File: src/rtl/bin2bcd_seq.sv
// bin2bcd_seq: sequential binary-to-BCD converter (shift-and-add-3 / double dabble).
// One adjust+shift step per clock. Valid/ready handshake on both sides.
//
// Ports:
//   clk_i      clock, all state updates on the rising edge
//   rst_i      asynchronous active-high reset
//   binary_i   unsigned binary operand (BinWidth bits), sampled on the accepting edge
//   valid_i    binary_i is valid
//   ready_o    block can accept an operand (IDLE)
//   bcd_o      packed BCD result, digit k at [4k+3:4k], digit 0 least significant
//   valid_o    bcd_o holds a completed result (DONE)
//   ready_i    consumer accepts the result
module bin2bcd_seq #(
    parameter int unsigned BinWidth  = 8,
    parameter int unsigned NumDigits = 3
) (
    input  logic                     clk_i,
    input  logic                     rst_i,
    input  logic [BinWidth-1:0]      binary_i,
    input  logic                     valid_i,
    output logic                     ready_o,
    output logic [4*NumDigits-1:0]   bcd_o,
    output logic                     valid_o,
    input  logic                     ready_i
);

    localparam int unsigned CntW = $clog2(BinWidth + 1);
    localparam int unsigned BcdW = 4 * NumDigits;

    // Smallest digit count whose decimal range covers 2^w - 1.
    function automatic int unsigned min_digits(input int unsigned w);
        longint unsigned maxv;
        longint unsigned p;
        int unsigned     d;
        maxv = (64'd1 << w) - 64'd1;
        p    = 64'd10;
        d    = 1;
        while (p <= maxv) begin
            p = p * 64'd10;
            d = d + 1;
        end
        return d;
    endfunction

    generate
        if (BinWidth < 1 || BinWidth > 32) begin : g_bad_width
            $error("bin2bcd_seq: BinWidth must be in 1..32");
        end
        if (NumDigits < min_digits(BinWidth)) begin : g_bad_digits
            $error("bin2bcd_seq: NumDigits too small for BinWidth");
        end
    endgenerate

    typedef enum logic [1:0] {
        S_IDLE  = 2'd0,
        S_SHIFT = 2'd1,
        S_DONE  = 2'd2
    } state_t;

    state_t                   r_state;
    state_t                   w_state_next;
    logic [BinWidth-1:0]      r_shift;
    logic [BcdW-1:0]          r_scratch;
    logic [CntW-1:0]          r_count;
    logic [BcdW-1:0]          r_bcd;

    logic [BcdW-1:0]          w_adj;
    logic [BcdW+BinWidth-1:0] w_cat_sh;
    logic                     w_last;

    // Add-3 on every scratch digit >= 5, then shift {scratch, shift} left by one.
    // The bit leaving the top digit is provably zero for legal NumDigits.
    always_comb begin
        w_adj = r_scratch;
        for (int unsigned k = 0; k < NumDigits; k++) begin
            if (r_scratch[4*k +: 4] >= 4'd5) begin
                w_adj[4*k +: 4] = r_scratch[4*k +: 4] + 4'd3;
            end
        end
        w_cat_sh = {w_adj, r_shift} << 1;
    end

    assign w_last = (r_count == CntW'(1));

    always_ff @(posedge clk_i or posedge rst_i) begin
        if (rst_i) begin
            r_state <= S_IDLE;
        end else begin
            r_state <= w_state_next;
        end
    end

    // Handshake outputs decode from state only.
    always_comb begin
        w_state_next = r_state;
        ready_o      = 1'b0;
        valid_o      = 1'b0;
        case (r_state)
            S_IDLE: begin
                ready_o = 1'b1;
                if (valid_i) begin
                    w_state_next = S_SHIFT;
                end
            end
            S_SHIFT: begin
                if (w_last) begin
                    w_state_next = S_DONE;
                end
            end
            S_DONE: begin
                valid_o = 1'b1;
                if (ready_i) begin
                    w_state_next = S_IDLE;
                end
            end
            default: begin
                w_state_next = S_IDLE;
            end
        endcase
    end

    always_ff @(posedge clk_i or posedge rst_i) begin
        if (rst_i) begin
            r_shift   <= '0;
            r_scratch <= '0;
            r_count   <= '0;
            r_bcd     <= '0;
        end else begin
            case (r_state)
                S_IDLE: begin
                    if (valid_i) begin
                        r_shift   <= binary_i;
                        r_scratch <= '0;
                        r_count   <= CntW'(BinWidth);
                    end
                end
                S_SHIFT: begin
                    r_scratch <= w_cat_sh[BcdW+BinWidth-1 -: BcdW];
                    r_shift   <= w_cat_sh[BinWidth-1:0];
                    r_count   <= r_count - CntW'(1);
                    if (w_last) begin
                        r_bcd <= w_cat_sh[BcdW+BinWidth-1 -: BcdW];
                    end
                end
                default: begin
                end
            endcase
        end
    end

    assign bcd_o = r_bcd;

endmodule

File: config.mk
export PLATFORM = asap7
export DESIGN_NAME = bin2bcd_seq
export DESIGN_NICKNAME = d
export VERILOG_FILES = /design/src/rtl/bin2bcd_seq.sv
export SDC_FILE = /design/constraint.sdc
export NUM_CORES = 1
export LEC_CHECK = 0
export BUFFER_PORTS_ARGS = -buffer_cell BUFx2_ASAP7_75t_R
export CAP_MARGIN = 30
export CORE_ASPECT_RATIO = 1.2
export CORE_MARGIN = 1
export CORE_UTILIZATION = 38
export CORNER = WC
export DETAILED_ROUTE_END_ITERATION = 10
export SYNTH_ARGS = -nofsm -noshare
export SYNTH_HDL_FRONTEND = slang
export SYNTH_SLANG_ARGS = --single-unit
File: constraint.sdc
# times in ps, capacitances in fF
create_clock -name clk_i -period 640 [get_ports clk_i]
set_clock_uncertainty 20 [all_clocks]
set_input_delay 32 -clock clk_i [delete_from_list [all_inputs] [get_ports clk_i]]
set_output_delay 32 -clock clk_i [all_outputs]
set_load 1 [all_outputs]
**Word-level counts from Yosys, hierarchy flattened**

Index checks and enable logic that the tools add are counted.

- $add $sub $neg: 4
- Order comparisons: 3
- Mux-type cells: 15
- Eq/ne operators: 6
- Reductions and logical operators: 5

Operators with widths:

| kind | count |
|---|---|
| $pmux 12 s2 | 1 |
| $pmux 8 s2 | 1 |
| $ge 4x3->1 const B | 3 |
| $mux 12 | 1 |
| $mux 4 | 3 |
| $add 4x2->4 const B | 2 |
| $mux 8 | 1 |
| $pmux 4 s2 | 1 |
| $mux 2 | 3 |
| $ne 2x2->1 const B | 3 |
| $pmux 2 s3 | 1 |
| $eq 4x1->1 const B | 1 |
| $reduce_and 2->1 | 2 |
| $sub 4x1->4 const B | 1 |
| $add 3x2->3 const B | 1 |
| $mux 3 | 1 |
| $reduce_and 3->1 | 1 |
| $eq 2x1->1 const B | 1 |
| $eq 2x2->1 const B | 1 |
| $logic_not 2->1 | 1 |
| $mux 1 | 2 |
| $reduce_bool 2->1 | 1 |

- Word-level logic and storage cells: 38
- Input bits: 12
- Flip-flop bits (word level): 38
- Output and inout port bits: 14

**Logic depth before layout (Yosys ltp)**

Gate-level depths: netlist of run 1.

- Depth after elaboration: 3
- Gate-level depth with buffers: 6

**Worst setup path after synthesis of run 1**

Ideal clock, no wire load.

- Path type: reg2reg
- Start point: reg r_state[1]
- End point: reg r_bcd[10], in the netlist bcd_o[10]
- Data required time: 583.5 ps
- Slack: 285.1 ps
- Cell stages (with the launch flop): 7
- Arrival time: 298.4 ps
- Cell sequence: DFFASRHQNx1 BUFx6f INVx3 OR5x1 BUFx6f AND2x4 AOI21x1

- Word-level cells in the longest chain between the ends: 2

RTL lines:

| item | RTL line | source |
|---|---|---|
| from (decl) | 60 | `state_t r_state;` |
| from (signal assigned) | 89 | `r_state <= w_state_next;` |
| $eq 2x1->1 | 129 | `case (r_state)` |
| $reduce_and 2->1 (no line) | -- |  |
| to (signal assigned) | 142 | `r_bcd <= w_cat_sh[BcdW+BinWidth-1 -: BcdW];` |
| to (decl) | 65 | `logic [BcdW-1:0] r_bcd;` |

Every way passes these cells.
A chain may end at the register's enable or synchronous reset.

**Final worst setup path of run 1**

- Start point: reg r_state[1]
- End point: reg r_shift[0]

- Word-level cells in the longest chain between the ends: 3
- Elaborated cells on any way between the ends: 6
- Classes of those cells: eq/ne: 2; mux: 1; reduce/logical: 3

RTL lines:

| item | RTL line | source |
|---|---|---|
| $eq 2x1->1 or $logic_not 2->1 (tied branches) | 129 |  |
| $reduce_bool 2->1 (no line) or $ne 2x2->1 (tied branches) | -- |  |
| $reduce_and 2->1 (no line) | -- |  |
| to (signal assigned) | 132 | `r_shift <= binary_i;` |
| to (signal assigned) | 139 | `r_shift <= w_cat_sh[BinWidth-1:0];` |
| to (decl) | 62 | `logic [BinWidth-1:0] r_shift;` |

Several ways; a longest one is shown, not always the timed one.

==> impl_results.md, run 1 <==
* Synth top cells by count: 38 x DFFASRHQNx1, 27 x AO21x1, 25 x INVx1
* Critical path class: reg2reg
* Total power at 0.290 mW
* Worst Hold Class: in2reg
* Routability Congestion at roughly 0.53
* PD cells at 8010 mW/mm2
* Status: finished, final reports clean
* Origin of the worst setup path: r_state[1]
* Asr flop ratio synth at 100%
* Arrival @ worst endpoint at ~490 ps
* Iteration-0 DRC Markers at 62
* Longest Clk Path Bufs at 2
* Clock power share at 11.7%
* Post_cts resized at 0
* R2R Path Start: r_state[1]
* Clock Sinks at 38
* Cell row count at 35
* CTS root buf: BUFx2
* First-pass GRT wire length at ~900 um
* Hold WS at between 7 and 8 ps
* Die Wd at about 10 um
* Worst setup SP type: register
* Average wire per standard cell at ~1.5 um
* Endpoints failing hold at 0
* Final setup violation count at 0
* Synthesis-stage register bit count at 38
* Synth area leader: DFFASRHQNx1
* Vias in the first global route at ~1900
* Worst VDD drop at roughly 1400 uV
* Final net count at between 200 and 300
* Leak at roughly 320 nW
* DRT Wirelength at ~500 um
* Placed cells at between 300 and 400
* RSZ-0062 raised after global routing: false
* First drt pass iteration count at 3
* Layout Cells excl Fill at roughly 350
* Input/output buffers at 25
* Largest net degree at the start of global routing at 39
* Die Area at 119 um2
* M4 wire length at around 37 um
* Fin crit period at 455 ps
* CP cell instances: BUFx2 -> OA21x2 -> INVx1 -> AO32x1
* # diodes at 0
* CP Max Fanout at 14
* Placeable Area at around 77 um2
* Grt ovf at 0
* Crit path largest cell delay at ~140 ps
* CTS tree: built
* Yosys top cell area share at roughly 48%
* Synth cell types at 31
* Combinational share of power at about 49%
* Area grow syn2layout at 20.0%
* Register Area at approximately 14 um2
* Int Pwr at between 0.15 and 0.2 mW
* Wire length on M2 at a little over 200 um
* Largest cells by area after synthesis: DFFASRHQNx1 48%, AO21x1 7.8%, OAI22x1 6.8%, OA21x2 4.7%, INVx1 3.6%
* H-tree Lvls at 2
* Register area share after synthesis at 47.8%
* DR WL M3 at 259 um
* DRC violations left at 0
* Top FF cell, synth: DFFASRHQNx1
* I/O Pins at 26
* Vias per inst at just under 6
* Top sig layer: M5
* Number of buffers created by CTS at 5
* Achievable Freq at between 2000 and 2500 MHz
* Switch Pwr at between 0.1 and 0.15 mW
* Area of the multi-input gates at roughly 13 um2
* Worst Max-Slew Pin Slew at 255 ps
* Final Cycle Share at about 70%
* Syn Area/Cell at between 0.1 and 0.15 um2
* Worst path slowest cell: DFFASRHQNx1
* Hold path start: ready_i
* Critical path required time at between 600 and 700 ps
* HPWL Detailed at roughly 360 um
* Max Slew Vio Count at 0
* GRT Overall Usage at just under 6%
* FILL cells at 437
* Synth Instances at 206
* Vias post-DR at ~2100
* Die boundary height at between 10 and 15 um
* Initial Util at between 30% and 40%
* Sequential Power Share at 39.8%
* Top-count cell post-synth: DFFASRHQNx1
* Mapped cell area at between 30 and 40 um2
* Yosys warning total at 1
* Max-cap violations at 0
* Worst-Skew Late Latency at 78 ps
* Crit. End Element: register
* Slew HR at 20.2%
* Setup TNS at 0 ps
* Ratio of cells with drive above 1 in the final layout at 30.5%
* Switch share at approximately 39%
* ANT nets after route at 0
* Clk slew on worst S/H paths at 52 ps
## power by group through the flow
stage,Sequential (mW),Clock [mW],Combinational [mW]
2_1_floorplan,0.110,0,0.129
3_3_place_gp,0.117,0,0.140
3_5_place_dp,0.117,0,0.140
4_1_cts,0.116,0.0350,0.142
5_1_grt,0.118,0.0363,0.149
6_report,0.115,0.0340,0.140
## registers in the layout (all words and copies together), names as in the netlist
signal and flops:
bcd_o 12, r_scratch 12, r_state 2, r_shift 8
r_count 4
## cell usage in the layout, fill, tap and decap left out, types with 8 or more instances in the layout
cell type and instances:
INVx1 24, AO21x1 27, AND2x2 8, NOR2x1 9
TIEHIx1 38, DFFASRHQNx1 38, OAI22x1 14, BUFx2 44
NAND2x1 12, OA21x2 14, AOI21x1 8
## per-stage QoR
stage | area (um2) | util [%] | setup slack [ps]
2_1_floorplan | 31.8 | - | 285
3_3_place_gp | 34.6 | 45.2 | 196
3_5_place_dp | 34.6 | 45.2 | 190
4_1_cts | 36.2 | 47.3 | 182
5_1_grt | 36.2 | 47.3 | 164
6_report | 36.2 | 47.3 | 185
## critical path: cells and delay by family (launching register included)
kind                   cells  cell delay, ps
flip-flops                 1             138
buffers and inverters      2             138
AO/OA/AOI/OAI              2             130
## cell families after synthesis
logic type,count (synthesis),synth area share [%]
AND/OR/NAND/NOR,50,16.0
flip-flops,38,47.8
buffers and inverters,42,8.46
other,1,0.145
XOR/XNOR,2,1.06
AO/OA/AOI/OAI,73,26.5
## path summary, 6_finish.rpt
check / to / slack [ps] / cells after the start
min in group asynchronous: bcd_o[3] / 15 / 3
max in group asynchronous: r_scratch[6] / 523 / 3
worst min-delay path: r_state[1] / 7 / 5
worst max register to register: r_shift[0] / 185 / 4
worst min register to register: bcd_o[11] / 63 / 1
worst max-delay path: r_shift[0] / 185 / 4
## what timing repair did
| item | CTS | global route |
|---|---|---|
| hold buffers | 11 | 0 |
| setup buffers | 0 | 0 |
| endpoints found under the hold margin | 46 | 0 |
## cell type report
type	instances	area share (%)
clock buffer	8	2.26
tie	38	4.59
multi-input combinational	125	36.4
timing repair buffer	38	7.65
tap	70	5.64
sequential	38	39.8
inverter	28	3.71
## layer usage
metal  vias to the layer above  GRT usage [%]
M2                        1173           13.0
M5                           0           1.57
M3                          79           11.6
M4                          12           2.16
M1                         791              -
M6                           0              0
M7                           -              0
Power figures use the tool's default switching activity.
==> inputs of run 2 (changes only) <==
- clock period: 640 -> 460 ps (I/O delays scaled with it)
==> run 2 against run 1 <==
Against the previous run:
- global-route usage is 0.20 points higher
- clock power grew 13%
- sequential cell count did not move
- die area stayed put
- sequential share of layout area decreased by 1.1 points
- via count rose by 2.0%
- critical path depth unchanged
- cell count is 4.6% higher
- critical path type unchanged
- highest routed layer unchanged
==> impl_results.md, run 2 (same netlist as run 1, synthesis figures left out) <==
* Leak at 338 nW (was 322 nW)
* Vias per inst at 5.81 (was 5.96)
* Vias in the first global route at 2021 (was 1888)
* Critical path class: reg2reg (unchanged)
* DRT Wirelength at 531 um (was 514 um)
* ANT nets after route at 0 (unchanged)
* Final setup violation count at 0 (unchanged)
* FF-to-FF End: r_count[1] (was r_shift[0])
* Setup TNS at 0 ps (unchanged)
* Largest net degree at the start of global routing at 39 (unchanged)
* M4 wire length at 34 um (was 37 um)
* R2R Path Start: r_state[1] (unchanged)
* Clock Sinks at 38 (unchanged)
* Placeable Area at 76.5 um2 (unchanged)
* Slew HR at 20.4% (was 20.2%)
* DRC violations left at 0 (unchanged)
* Area grow syn2layout at 23.3% (was 20.0%)
* H-tree Lvls at 2 (unchanged)
* Area of the multi-input gates at 13.2 um2 (unchanged)
* First-pass GRT wire length at 919 um (was 896 um)
* Longest Clk Path Bufs at 2 (unchanged)
* Worst Max-Slew Pin Slew at 255 ps (about the same)
* First drt pass iteration count at 3 (unchanged)
* Number of buffers created by CTS at 5 (unchanged)
* Input/output buffers at 25 (unchanged)
* Worst VDD drop at 2130 uV (was 1370 uV)
* Post-layout util at 48.6% (was 47.3%)
* GRT Overall Usage at 5.97% (was 5.78%)
* Final net count at 302 (was 286)
* Iteration-0 DRC Markers at 32 (was 62)
* Status: finished, final reports clean (unchanged)
* DR WL M3 at 282 um (was 259 um)
* HPWL Detailed at 372 um (was 357 um)
* I/O Pins at 26 (unchanged)
* Ratio of cells with drive above 1 in the final layout at 34.4% (was 30.5%)
* Postcts setup bufs at 0 (unchanged)
* Routability Congestion at 0.544 (was 0.535)
* CTS root buf: BUFx2 (unchanged)
* Commonest non-fill, non-tap cell in the layout: BUFx2 (unchanged)
* Average wire per standard cell at 1.47 um (was 1.49 um)
* Wire length on M2 at 203 um (was 204 um)
* PD cells at 10800 mW/mm2 (was 8010 mW/mm2)
* Max-cap violations at 0 (unchanged)
* Achievable Freq at 2310 MHz (was 2200 MHz)
* Arrival @ worst endpoint at 472 ps (was 487 ps)
* Cell row count at 35 (unchanged)
* Post_cts resized at 0 (unchanged)
* Crit. End Element: register (unchanged)
* FILL cells at 436 (was 437)
* CP Max Fanout at 19 (was 14)
* Final WS setup at 27.8 ps (was 185 ps)
* # diodes at 0 (unchanged)
* Max Slew Vio Count at 0 (unchanged)
* Clk slew on worst S/H paths at 59 ps (was 52 ps)
* Register Area at 14.4 um2 (unchanged)
* Fin crit period at 432 ps (was 455 ps)
* Total power at 0.400 mW (was 0.290 mW)
* Grt ovf at 0 (unchanged)
* Worst setup SP type: register (unchanged)
* Final Cycle Share at 94.0% (was 71.1%)
* Die Wd at 10.1 um (unchanged)
* Critical path required time at 500 ps (was 672 ps)
* RSZ-0062 raised after global routing: false (unchanged)
* Most frequent cells in the layout: 57 x BUFx2, 38 x DFFASRHQNx1, 38 x TIEHIx1 (was 44 x BUFx2, 38 x DFFASRHQNx1, 38 x TIEHIx1)
* CTS tree: built (unchanged)
* Place WS at 29.5 ps (was 190 ps)
* Worst Reg2Reg Path Length in Cells at 4 (unchanged)
* Origin of the worst setup path: r_state[1] (unchanged)
* Die Area at 119 um2 (unchanged)
* Initial Util at 39.4% (unchanged)
* Endpoints failing hold at 0 (unchanged)
* Worst Setup EP: r_count[1] (was r_shift[0])
* Worst-Skew Late Latency at 81 ps (was 78 ps)
* Vias post-DR at 2096 (was 2055)
* Worst Hold Class: in2async (was in2reg)
* Slack of the worst reg-to-reg path at 28 ps (was 185 ps)
* Die boundary height at 11.8 um (unchanged)
[run 2: through the flow]
| stage | cells | area [um2] | hold WS [ps] |
|---|---|---|---|
| 3_5_place_dp | 330 | 34.9 | 45.5 |
| 3_3_place_gp | 330 | 34.9 | 44.8 |
| 5_1_grt | 361 | 37.2 | 6.56 |
| 6_report | 361 | 37.2 | 2.91 |
| 4_1_cts | 360 | 37.1 | 0.198 |
| 2_1_floorplan | 243 | 31.8 | 19.6 |
[run 2: area by class of cell]
type / count / area share (%)
flip-flops and latches: 38 / 38.7
multi-input cells: 125 / 35.4
repair buffers: 54 / 10.7
well taps: 70 / 5.49
tie cells: 38 / 4.47
inverters: 28 / 3.61
clock buffers: 5 / 0.980
clock inverters: 3 / 0.666
[run 2: worst min-delay path by stage]
stage                 from      endpoint  slack [ps]  cells after the start
3_3_place_gp   binary_i[0]    r_shift[0]          45                      2
4_1_cts            valid_i    r_shift[2]         0.2                      4
3_5_place_dp   binary_i[0]    r_shift[0]          46                      2
6_report             rst_i      bcd_o[8]           3                      3
2_1_floorplan      ready_i    r_state[1]          20                      2
5_1_grt              rst_i  r_scratch[2]           7                      3
[run 2: power by group]
| part | leakage [nW] | internal, mW | switching (mW) |
|---|---|---|---|
| logic | 243 | 0.107 | 0.0943 |
| registers | 85.9 | 0.121 | 0.0387 |
| clock network | 8.60 | 0.0115 | 0.0269 |
[run 2: critical path, cell delays in order (launching register included)]
cell         delay [ps]
DFFASRHQNx1         120
BUFx2                81
NAND2x2             101
OA21x2               61
AO21x1               28
[run 2: repair_timing]
action                                  in CTS  in global routing
hold buffers                                22                  1
endpoints found under the setup margin       0                  0
endpoints found under the hold margin       47                  4
[run 2: routing by layer]
metal	vias to the layer above	track usage [%]	share of wire (%)
M5	0	1.46	1.9
M3	76	12.7	53
M1	823	-	-
M4	12	2.09	6.4
M7	-	0	0
M6	0	0	0
M2	1185	12.8	38
==> inputs of run 3 (changes only) <==
==> constraint.sdc (replaced) <==
# times in ps, capacitances in fF
create_clock -name clk_i -period 460 [get_ports clk_i]
set_clock_uncertainty 20 [all_clocks]
set_input_delay 46 -clock clk_i [delete_from_list [all_inputs] [get_ports clk_i]]
set_output_delay 46 -clock clk_i [all_outputs]
set_load 1 [all_outputs]
==> run 3 against run 2 <==
Against the previous run:
- the run now ends with hold timing unresolved
- largest power group unchanged
- power shrank 0.75%
- via count down 2.8%
- critical path type is now reg2out
- sequential share of layout area increased by 1.0 points
==> impl_results.md, run 3 (same netlist as run 1, synthesis figures left out) <==
* Slew HR at 20.3% (was 20.4%)
* Setup TNS at 0 ps (unchanged)
* Most frequent cells in the layout: 44 x BUFx2, 38 x DFFASRHQNx1, 38 x TIEHIx1 (was 57 x BUFx2, 38 x DFFASRHQNx1, 38 x TIEHIx1)
* FILL cells at 437 (was 436)
* PD cells at 11000 mW/mm2 (was 10800 mW/mm2)
* Largest net degree at the start of global routing at 39 (unchanged)
* Clk slew on worst S/H paths at 60 ps (was 59 ps)
* Placeable Area at 76.5 um2 (unchanged)
* Leak at 324 nW (was 338 nW)
* Post-layout instance area at 36.2 um2 (was 37.2 um2)
* CTS root buf: BUFx2 (unchanged)
* Area grow syn2layout at 20.2% (was 23.3%)
* Longest Clk Path Bufs at 2 (unchanged)
* Routability Congestion at 0.544 (unchanged)
* Vias per inst at 5.85 (was 5.81)
* CP Max Fanout at 16 (was 19)
* ANT nets after route at 0 (unchanged)
* Commonest non-fill, non-tap cell in the layout: BUFx2 (unchanged)
* Number of buffers created by CTS at 5 (unchanged)
* Average wire per standard cell at 1.50 um (was 1.47 um)
* Die Area at 119 um2 (unchanged)
* Max-cap violations at 0 (unchanged)
* Critical path class: reg2out (was reg2reg)
* Area of the multi-input gates at 13.2 um2 (unchanged)
* DR WL M3 at 271 um (was 282 um)
* Final setup violation count at 0 (unchanged)
* Final net count at 289 (was 302)
* GRT Overall Usage at 5.85% (was 5.97%)
* Endpoints failing hold at 2 (was 0)
* Vias in the first global route at 1969 (was 2021)
* First-pass GRT wire length at 900 um (was 919 um)
* Worst Max-Slew Pin Slew at 255 ps (about the same)
* # diodes at 0 (unchanged)
* Register Area at 14.4 um2 (unchanged)
* Worst-Skew Late Latency at 80 ps (was 81 ps)
* Ratio of cells with drive above 1 in the final layout at 31.3% (was 34.4%)
* Post-layout util at 47.4% (was 48.6%)
* I/O Pins at 26 (unchanged)
* Arrival @ worst endpoint at 365 ps (was 472 ps)
* Die boundary height at 11.8 um (unchanged)
* Worst Hold Class: in2async (unchanged)
* HPWL Detailed at 372 um (unchanged)
* M4 wire length at 32 um (was 34 um)
* Cell row count at 35 (unchanged)
* RSZ-0062 raised after global routing: false (unchanged)
* CTS tree: built (unchanged)
* Violated checks: hold timing
* Max Slew Vio Count at 0 (unchanged)
* Achievable Freq at 2320 MHz (was 2310 MHz)
* Iteration-0 DRC Markers at 23 (was 32)
* DRT Wirelength at 522 um (was 531 um)
* Placed cell areas at 34.9 um2 (unchanged)
* Critical path required time at 394 ps (was 500 ps)
* DRC violations left at 0 (unchanged)
* Hold WS at -0.509 ps (was 2.91 ps)
* Grt ovf at 0 (unchanged)
* Status: finished with violations (was finished, final reports clean)
* Input/output buffers at 25 (unchanged)
* Final Cycle Share at 93.7% (was 94.0%)
* Worst VDD drop at 2140 uV (was 2130 uV)
* Vias post-DR at 2037 (was 2096)
* Clock Sinks at 38 (unchanged)
* Crit. End Element: output port (was register)
* Die Wd at 10.1 um (unchanged)
* H-tree Lvls at 2 (unchanged)
* First drt pass iteration count at 3 (unchanged)
* Initial Util at 39.4% (unchanged)
* Worst setup SP type: register (unchanged)
* Wire length on M2 at 206 um (was 203 um)
* Fin crit period at 431 ps (was 432 ps)
==> run 3: cell type report <==
type                    count  share of cell area, %
clock buffers               5                   1.01
repair buffers             41                   8.33
well taps                  70                   5.63
multi-input cells         125                   36.3
flip-flops and latches     38                   39.7
clock inverters             3                  0.684
tie cells                  38                   4.59
inverters                  28                   3.70
==> run 3: worst paths after layout <==
| kind | start | endpoint | slack [ps] | cells past startpoint |
|---|---|---|---|---|
| hold / removal | rst_i | bcd_o[8] | -0.5 | 2 |
| hold reg to reg | bcd_o[11] | bcd_o[11] | 62 | 1 |
| setup / recovery | r_state[1] | ready_o | 29 | 3 |
| setup reg to reg | r_state[1] | r_count[1] | 29 | 4 |
| max in group asynchronous | rst_i | r_count[1] | 358 | 2 |
| min in group clk_i | binary_i[4] | r_shift[4] | 18 | 4 |
==> run 3: metal layers <==
metal / part of all wire (%) / global-route usage (%)
M5: 2.1 / 1.53
M3: 52 / 12.1
M7: 0 / 0
M2: 39 / 12.7
M6: 0 / 0
M4: 6.1 / 2.12
==> run 3: timing repair <==
item | CTS | global route
setup buffers | 0 | 0
endpoints found under the hold margin | 8 | 0
hold buffers | 10 | 0
resized for setup | 0 | 0
==> run 3: per-stage QoR <==
step,power (mW),hold slack (ps),worst slack [ps],std cells
floorplan,0.333,42.6,105,243
global placement,0.360,64.3,36.8,330
detailed placement,0.361,65.1,29.5,330
CTS,0.401,1.10,25.3,348
global route,0.417,2.91,12.4,348
finish,0.397,-0.509,29.0,348
==> run 3: power by group <==
group          internal, mW  leakage, nW  switching (mW)
combinational         0.105          230          0.0933
sequential            0.121         85.9          0.0387
clock                0.0115         8.60          0.0269
total                 0.238          324           0.159
==> run 3: critical path, stage by stage (launching register included) <==
cell and delay (ps):
DFFASRHQNx1 120, BUFx2 80, AND2x2 51, BUFx2 30
